[src/rtl/serial_magnitude_comparator.sv]
// Multi-cycle magnitude comparator. It compares two latched operands one DIGIT-bit slice
// per clock, starting at the most significant slice, and stops at the first slice that differs.
module serial_magnitude_comparator #(
    parameter int WIDTH = 16,
    parameter int DIGIT = 4
) (
    input  logic             clk_i,
    input  logic             rst_i,
    input  logic             start_i,
    input  logic             signed_mode_i,
    input  logic [WIDTH-1:0] a_i,
    input  logic [WIDTH-1:0] b_i,
    output logic             busy_o,
    output logic             done_o,
    output logic             a_lt_b_o,
    output logic             a_gt_b_o,
    output logic             a_eq_b_o
);

    localparam int N     = WIDTH / DIGIT;
    localparam int IDX_W = (N > 1) ? $clog2(N) : 1;
    localparam logic [IDX_W-1:0] IDX_LAST = IDX_W'(N - 1);

    typedef enum logic {
        IDLE = 1'b0,
        CMP  = 1'b1
    } state_e;

    state_e           state_q;
    logic [WIDTH-1:0] a_q;
    logic [WIDTH-1:0] b_q;
    logic [IDX_W-1:0] idx_q;
    logic             done_q;
    logic             lt_q;
    logic             gt_q;
    logic             eq_q;

    // Flipping the sign bit of both operands maps two's complement onto offset binary,
    // so a plain unsigned compare of the slices gives the signed ordering.
    logic [WIDTH-1:0] msb_flip;
    assign msb_flip = {signed_mode_i, {(WIDTH-1){1'b0}}};

    // The operands shift left as the compare proceeds, so the active slice is always the top one.
    logic [DIGIT-1:0] a_top;
    logic [DIGIT-1:0] b_top;
    assign a_top = a_q[WIDTH-1 -: DIGIT];
    assign b_top = b_q[WIDTH-1 -: DIGIT];

    // NOTE: sequential state uses non-blocking assignments only, so every register in this
    // block samples the values that were present before the edge.
    always_ff @(posedge clk_i or posedge rst_i) begin
        if (rst_i) begin
            state_q <= IDLE;
            a_q     <= '0;
            b_q     <= '0;
            idx_q   <= '0;
            done_q  <= 1'b0;
            lt_q    <= 1'b0;
            gt_q    <= 1'b0;
            eq_q    <= 1'b0;
        end else begin
            done_q <= 1'b0;
            case (state_q)
                IDLE: begin
                    if (start_i) begin
                        a_q     <= a_i ^ msb_flip;
                        b_q     <= b_i ^ msb_flip;
                        idx_q   <= IDX_LAST;
                        state_q <= CMP;
                    end
                end
                CMP: begin
                    if ((a_top != b_top) || (idx_q == '0)) begin
                        lt_q    <= (a_top < b_top);
                        gt_q    <= (a_top > b_top);
                        eq_q    <= (a_top == b_top);
                        done_q  <= 1'b1;
                        state_q <= IDLE;
                    end else begin
                        idx_q <= idx_q - 1'b1;
                        a_q   <= a_q << DIGIT;
                        b_q   <= b_q << DIGIT;
                    end
                end
                default: state_q <= IDLE;
            endcase
        end
    end

    assign busy_o   = (state_q == CMP);
    assign done_o   = done_q;
    assign a_lt_b_o = lt_q;
    assign a_gt_b_o = gt_q;
    assign a_eq_b_o = eq_q;

endmodule

[config.mk]
export PLATFORM = ihp-sg13g2
export DESIGN_NAME = serial_magnitude_comparator
export DESIGN_NICKNAME = d
export VERILOG_FILES = /design/src/rtl/serial_magnitude_comparator.sv
export SDC_FILE = /design/constraint.sdc
export NUM_CORES = 1
export LEC_CHECK = 0
export ABC_AREA = 1
export BUFFER_PORTS_ARGS = -buffer_cell sg13g2_buf_4
export CELL_PAD_IN_SITES_DETAIL_PLACEMENT = 1
export CELL_PAD_IN_SITES_GLOBAL_PLACEMENT = 1
export CORE_MARGIN = 20
export CORE_UTILIZATION = 35
export DETAILED_ROUTE_END_ITERATION = 8
export PLACE_DENSITY = 0.77
export SETUP_SLACK_MARGIN = 0.15
export SLEW_MARGIN = 20
export SYNTH_ARGS = -nofsm -noshare
export SYNTH_HDL_FRONTEND = slang
export SYNTH_SLANG_ARGS = --single-unit
[constraint.sdc]
create_clock -name clk_i -period 1 [get_ports clk_i]
set_clock_uncertainty 0.05 [all_clocks]
set_input_delay 0.05 -clock clk_i [delete_from_list [all_inputs] [get_ports clk_i]]
set_output_delay 0.05 -clock clk_i [all_outputs]
set_load 0.02 [all_outputs]
* Yosys cells after proc, flatten, opt, wreduce, memory -nomap -nowiden *
Cells that the tools add are included.

word-level totals
  bits in registers = 39
  latch bits = 0
  RAM bits = 0
  memory bits (read-only) = 0
  output and inout bits = 5
  word-level logic and storage cells = 36
  memories = 0

cells by class
  $add $sub $neg = 1
  multiply operators = 0
  div/mod/pow operators = 0
  order comparisons = 2
  eq/ne operators = 4
  shifts and indexed selects = 0
  multiplexer cells = 14
  bitwise operators = 3
  reduce and logical (&&, ||, !) cells = 4

operators by type and width
  kind                   count
  $mux W16               4
  $pmux W16 S2           2
  $xor A16 B16 Y16       2
  $eq A4 B4 Y1           1
  $gt A4 B4 Y1           1
  $lt A4 B4 Y1           1
  $mux W1                4
  $mux W2                2
  $ne A2 B2 Y1 const B   2
  $ne A4 B4 Y1           1
  $pmux W2 S2            1
  $reduce_and A2 Y1      2
  $logic_not A2 Y1       1
  $pmux W1 S2            1
  $sub A2 B1 Y2 const B  1
  $logic_or A1 B1 Y1     1
  $not A1 Y1             1

* Longest topological paths before layout *
Gate-level depths: netlist (run 1).

  depth after elaboration = 4
  depth in mapped cells = 8

* Worst setup path after synthesis (run 1) *
No wires, ideal clock.

  path kind = flip-flop to flip-flop
  start point = reg state_q (netlist: busy_o)
  end point = reg b_q[14]
  arrival = 0.908 ns
  data required time = 0.831 ns
  setup slack = -0.077 ns
  stages on the path, launching flop included = 6
  period minus slack after synthesis = 1.077 ns
  cell sequence = dfrbpq_1 -> buf_2 -> buf_1 -> mux2_1 -> nand3_1 -> nand2_1

between the ends
  longest elaborated chain between the ends = 3
  elaborated cells on any way between the ends = 5
  classes of those cells = eq/ne (2); mux (1); bitwise (1); reduce/logical (1)

ends and longest elaborated chain
  item                         RTL line  text
  from (decl)                  29        state_e state_q;
  from (signal assigned)       53        state_q <= IDLE;
  from (signal assigned)       69        state_q <= CMP;
  from (signal assigned)       78        state_q <= IDLE;
  $not A1 Y1                   n/a
  $ne A2 B2 Y1 (no line)       n/a
  $reduce_and A2 Y1 (no line)  n/a
  to (signal assigned)         67        b_q <= b_i ^ msb_flip;
  to (signal assigned)         82        b_q <= b_q << DIGIT;
  to (decl)                    31        logic [WIDTH-1:0] b_q;

Parallel ways exist; a longest one is shown, timed or not.
A chain may end at the register's enable or synchronous reset.

* Worst setup path after layout (run 1) *
  start point = reg state_q (netlist: busy_o)
  end point = reg b_q[13]

The elaborated chain is that of the path after synthesis.

==> results of run 1 <==
[through the flow]
| stage | power, mW | cell area, um^2 |
|---|---|---|
| 2_1_floorplan | 5.34 | 3720 |
| 3_3_place_gp | 6.11 | 4510 |
| 3_5_place_dp | 6.24 | 4510 |
| 4_1_cts | 7.15 | 4860 |
| 5_1_grt | 8.47 | 5220 |
| 6_report | 8.01 | 5220 |
[metal layers]
layer / part of all wire, % / track usage (%) / vias up
Metal5: 0.44 / 0 / -
Metal3: 39 / 7.96 / 25
Metal4: 1.5 / 0 / 2
Metal1: - / - / 944
Metal2: 59 / 14.2 / 775
[path summary, 6_finish.rpt]
kind                                    startpoint                   to  slack (ns)  depth (start not counted)
worst max-delay path              busy_o$_DFF_PP0_  b_q[13]$_DFFE_PP0P_       -0.13                          5
worst min-delay path                         rst_i  b_q[10]$_DFFE_PP0P_        0.02                          2
worst max register to register    busy_o$_DFF_PP0_  b_q[13]$_DFFE_PP0P_       -0.13                          5
worst min register to register  a_q[3]$_DFFE_PP0P_   a_q[3]$_DFFE_PP0P_        0.24                          2
max in group asynchronous                    rst_i  a_q[10]$_DFFE_PP0P_        0.57                          3
min in group clk_i                         a_i[11]  a_q[11]$_DFFE_PP0P_        0.05                          4
[sequential cells by signal, indices dropped and copies added (netlist names)]
signal	flops
a_q	16
b_q	16
idx_q	2
a_eq_b_o	1
a_gt_b_o	1
a_lt_b_o	1
busy_o	1
done_o	1
[power groups by stage]
| stage | Sequential (mW) | Clock (mW) | Combinational (mW) |
|---|---|---|---|
| floorplan | 3.49 | 0 | 1.85 |
| global placement | 3.44 | 0 | 2.67 |
| detailed placement | 3.47 | 0 | 2.77 |
| CTS | 3.45 | 0.789 | 2.91 |
| global route | 3.54 | 0.856 | 4.07 |
| finish | 3.49 | 0.770 | 3.75 |
[layout by cell type (no fill, tap or decap)]
master / count
inv_1: 7
nand2b_1: 4
nor2_1: 3
buf_8: 4
a21oi_1: 3
dfrbpq_1: 33
nor2_2: 1
xnor2_1: 4
inv_2: 2
nor2b_2: 1
o21ai_1: 4
nand3_1: 30
dfrbpq_2: 6
buf_2: 6
buf_16: 5
nor2b_1: 2
buf_4: 50
nand2_2: 53
mux2_1: 22
xor2_1: 3
dlygate4sd3_1: 8
inv_4: 1
nand2_1: 35
buf_1: 32
[logic make-up (layout without fill, tap and decap cells)]
logic type / after synthesis / after routing / share of synthesized area [%]
multiplexers: 22 / 22 / 10.9
XOR/XNOR: 7 / 7 / 2.78
AO/OA/AOI/OAI: 7 / 7 / 1.74
flip-flops: 39 / 39 / 52.3
AND/OR/NAND/NOR: 129 / 129 / 27.7
buffers and inverters: 21 / 115 / 4.52
[timing repair]
item / 4_1_cts / 5_1_grt
hold endpoints to repair: 8 / 0
setup endpoints to repair: 40 / 40
resized for setup: 9 / 59
hold buffers: 8 / 0
pin swaps: 2 / 2
setup buffers: 1 / 1
[layout make-up]
type	instances	area share, %
clock buffers	14	3.20
clock inverters	1	0.104
inverters	9	1.11
multi-input cells	165	33.9
flip-flops and latches	39	36.8
repair buffers	91	24.9
[worst max-delay path: cells and delay by family (launching register included)]
kind | cells | cell delay [ns]
buffers and inverters | 2 | 0.28
AND/OR/NAND/NOR | 2 | 0.25
flip-flops | 1 | 0.21
AO/OA/AOI/OAI | 1 | 0.21
==> impl_metrics.ini, run 1 <==
[status]
status = complete, but fails checks
violations = setup timing

[cts]
clk_pin_slew_ns = 0.04
cts_inserted_buffers = 9
cts_sinks = 39
cts-root-buf = buf_4
clock_latency_ns = 0.23
cts_max_path_buffers = 2
tritoncts = built
htreeDepth = 3

[power]
combPwrFrac_pct = 46.8
seqPwrFrac_pct = 43.5
clockPowerShare_pct = 9.6
vdd_drop_max_uv = 13400
switchingPower_mw = 2.39
p_per_area_nw_per_um2 = 1530
p_leak_nw = 310
internal-power_mw = 5.61
switching_share_pct = 29.9

[sta]
hold_violations = 0
rsz0062_at_grt = yes
tns_ns = -3.64
worst_slew_pin_slew_ns = 0.239
slew_violations = 0
hold_ws_ns = 0.0236
slew_headroom_pct = 90.5
clock.fmax_mhz = 887
drv_fanout = 0
finalSetupViolCount = 38
finalWorstSetupSlack_ns = -0.127
fin_crit_ns = 1.13
post-route-period-util_pct = 113

[drt]
ant_nets = 0
wl_metal3_um = 3100
drc = 0
wl_metal4_um = 116
drt-metal2-wl_um = 4630
firstDrtPassIters = 4
via_per_inst = 5.47
routed-via-count = 1746
finalWirelength_um = 7880
wl_per_cell_um = 24.7
drt-initial-drc-count = 81

[placement]
gp_congestion = 0.507
dp.cells = 294
port_buffers = 40
hpwl_um = 5990
dpl_worst_slack_ns = -0.122

[yosys]
yosysMostFrequentCell = nand2_1
synth_area_leaders = dfrbpq_1, nand2_1, mux2_1
synth_common_cells = nand2_1, dfrbpq_1, nand3_1, mux2_1, inv_1
synth.distinct_cells = 16
ys_ff_latch = 39
synth.cell_area_um2 = 3650
synth.largest_area_cell = dfrbpq_1
ys_seq_area_share_pct = 52.3
syn_nets = 261
yosysTopAreaCellShare_pct = 52.3
synth_ff_type = dfrbpq_1
synth_warnings = 1
netlist_instances = 225
avgSynthCellArea_um2 = 16.2

[final_layout]
layout.nets = 351
regArea_um2 = 1920
nFillCells = 670
area_growth_pct = 42.9
antenna_cells = 0
multi_input_area_um2 = 1770
stdcell_count = 319
drive_gt1_share_pct = 40.4
finish.utilization_pct = 52.2

[floorplanning]
fp.dieH_um = 142
die_area_um2 = 20200
io_pins = 41
std_cell_rows = 26
die_w_um = 142
core_um2 = 10000
taps = 0
start_util_pct = 36.5

[worst_setup_path]
crit_fanout = 8
slowest_delay_ns = 0.23
crit_path_start_kind = register
crit_arrival_ns = 1.18
worst_setup_path_end_kind = register
slowest_stage = buf_1
crit_chain = inv_2 > o21ai_1 > buf_1 > nand3_1 > nand2_2
cp_data_required_time_ns = 1.05
crit_type = reg2reg

[global_routing]
grt_max_degree = 9
grt_pass1_wl_um = 11700
antenna_found_initial = 0
grt_pass1_vias = 1879
grt_overflow = 0
grt_usage_pct = 5.34

[run]
cap_violations = 0

[worst_hold_path]
hp-class = in2async
Power figures use the tool's default switching activity.
==> run 2: changes to the inputs <==
--- a/config.mk
+++ b/config.mk
@@ -11,6 +11,8 @@
 export CELL_PAD_IN_SITES_GLOBAL_PLACEMENT = 1
 export CORE_MARGIN = 20
 export CORE_UTILIZATION = 35
+export CTS_BUF_LIST = sg13g2_buf_16
+export CTS_CLUSTER_DIAMETER = 150
 export DETAILED_ROUTE_END_ITERATION = 8
 export PLACE_DENSITY = 0.77
 export SETUP_SLACK_MARGIN = 0.15
==> run 2 against run 1 <==
  * The run still ends with setup timing unresolved
  * Combinational power grew 7.2%
  * Core utilization rose by 2.6 points
  * Via count grew 4.2%
  * Wire length grew 8.3%
  * Total power increased by 17%
  * Flip-flop and latch count did not move
  * Critical path type unchanged
  * Largest cell class unchanged
  * Largest power group unchanged
  * Highest routed layer is now Metal4
==> impl_metrics.ini, run 2 (same netlist as run 1, synthesis figures left out) <==
[status]
status = complete, but fails checks
violations = setup timing

[drt]
wl_per_cell_um = 26.9
ant_nets = 0
via_per_inst = 5.72
firstDrtPassIters = 4
routed-via-count = 1819
drt-initial-drc-count = 73
finalWirelength_um = 8540
drc = 0

[sta]
hold_violations = 0
slew_violations = 0
slew_headroom_pct = 89.3
fin_crit_ns = 1.17
worst_slew_pin_slew_ns = 0.267
tns_ns = -5.24
finalWorstSetupSlack_ns = -0.167
clock.fmax_mhz = 857
hold_ws_ns = 0.0138
drv_fanout = 0
rsz0062_at_grt = yes
finalSetupViolCount = 39
post-route-period-util_pct = 117

[cts]
cts_max_path_buffers = 2
clk_pin_slew_ns = 0.02
htreeDepth = 3
tritoncts = built
cts-root-buf = buf_16
clock_latency_ns = 0.16
cts_inserted_buffers = 9
cts_sinks = 39

[worst_hold_path]
min_path_cells = 3
whs_endpoint = a_q[1]$_DFFE_PP0P_
hp-class = in2reg
hold_path.startpoint = a_i[1]

[power]
p_leak_nw = 301
vdd_drop_max_uv = 46200
p_per_area_nw_per_um2 = 1720
power_mw = 9.40

[final_layout]
finish.utilization_pct = 54.8
antenna_cells = 0
layout.nets = 350
final_cell_mix = nand2_2, buf_4, dfrbpq_1
area_growth_pct = 50.0
final_common_cell = nand2_2
stdcell_area_um2 = 5480
drive_gt1_share_pct = 42.1
largestRegisters = a_q: 16 flops, b_q: 16 flops, idx_q: 2 flops

[floorplanning]
io_pins = 41
std_cell_rows = 26
fp.dieH_um = 142
start_util_pct = 36.5
taps = 0
core_um2 = 10000
die_w_um = 142
die_area_um2 = 20200

[worst_setup_path]
worst_setup_path_end_kind = register
r2r_start = b_q[15]$_DFFE_PP0P_
cp_data_required_time_ns = 0.99
crit_type = reg2reg
crit_arrival_ns = 1.16
worstReg2RegEnd = a_q[13]$_DFFE_PP0P_
r2r_slack_ns = -0.17
crit_fanout = 7
worstRegToRegCells = 9
crit_path_start_kind = register

[global_routing]
grt_max_degree = 9
grt_usage_pct = 5.74
grt_pass1_wl_um = 12400
grt_overflow = 0
grt_pass1_vias = 1918
antenna_found_initial = 0

[run]
cap_violations = 0

[placement]
dpl-instance-area_um2 = 4510
hpwl_um = 5990
port_buffers = 40
gp_congestion = 0.507
[run 2: repair_timing]
item                                    CTS  global route
endpoints found under the setup margin   40            40
resized for setup                        14            62
setup buffers                             6             1
pin swaps                                 2             1
endpoints found under the hold margin     2             0
hold buffers                              2             0
[run 2: how the worst max path moves through the flow]
stage	from	cells past startpoint	endpoint
final	b_q[15]$_DFFE_PP0P_	9	a_q[13]$_DFFE_PP0P_
after global routing	b_q[15]$_DFFE_PP0P_	9	b_q[14]$_DFFE_PP0P_
after CTS	a_q[12]$_DFFE_PP0P_	9	b_q[8]$_DFFE_PP0P_
after detailed placement	b_q[13]$_DFFE_PP0P_	7	a_q[9]$_DFFE_PP0P_
after global placement	a_q[12]$_DFFE_PP0P_	7	a_q[13]$_DFFE_PP0P_
after floorplan	b_q[13]$_DFFE_PP0P_	8	b_q[14]$_DFFE_PP0P_
[run 2: critical path, cell delays in order (launching register included)]
cell,delay [ns]
dfrbpq_2,0.19
xor2_1,0.12
nor2_2,0.07
nand3_1,0.14
nand2_2,0.09
nand2_2,0.09
buf_8,0.12
buf_16,0.08
nand2_2,0.04
nand2_2,0.04
[run 2: through the flow]
| step | instances | setup WS [ns] |
|---|---|---|
| finish | 318 | -0.167 |
| global route | 318 | -0.256 |
| CTS | 317 | -0.114 |
| detailed placement | 294 | -0.122 |
| global placement | 294 | -0.0694 |
| floorplan | 225 | 0.00996 |
[run 2: layout make-up]
type / instances / area, um^2
multi-input combinational: 165 / 1780
sequential: 39 / 1920
clock buffer: 9 / 408
inverter: 9 / 65.3
fill: 648 / 4520
timing repair buffer: 90 / 1270
clock inverter: 6 / 32.7
[run 2: report_power, final]
part           internal [mW]  switching (mW)  total, mW
Combinational           2.16            1.86       4.02
Clock                   1.32           0.547       1.87
Sequential              3.21           0.308       3.51
Total                   6.69            2.71       9.40
[run 2: layer usage]
layer / GRT usage (%) / wire length (um) / vias to the layer above
Metal1: - / - / 948
Metal2: 15.7 / 4980 / 834
Metal3: 8.22 / 3270 / 37
Metal4: 0 / 289 / 0
Metal5: 0 / 0 / -
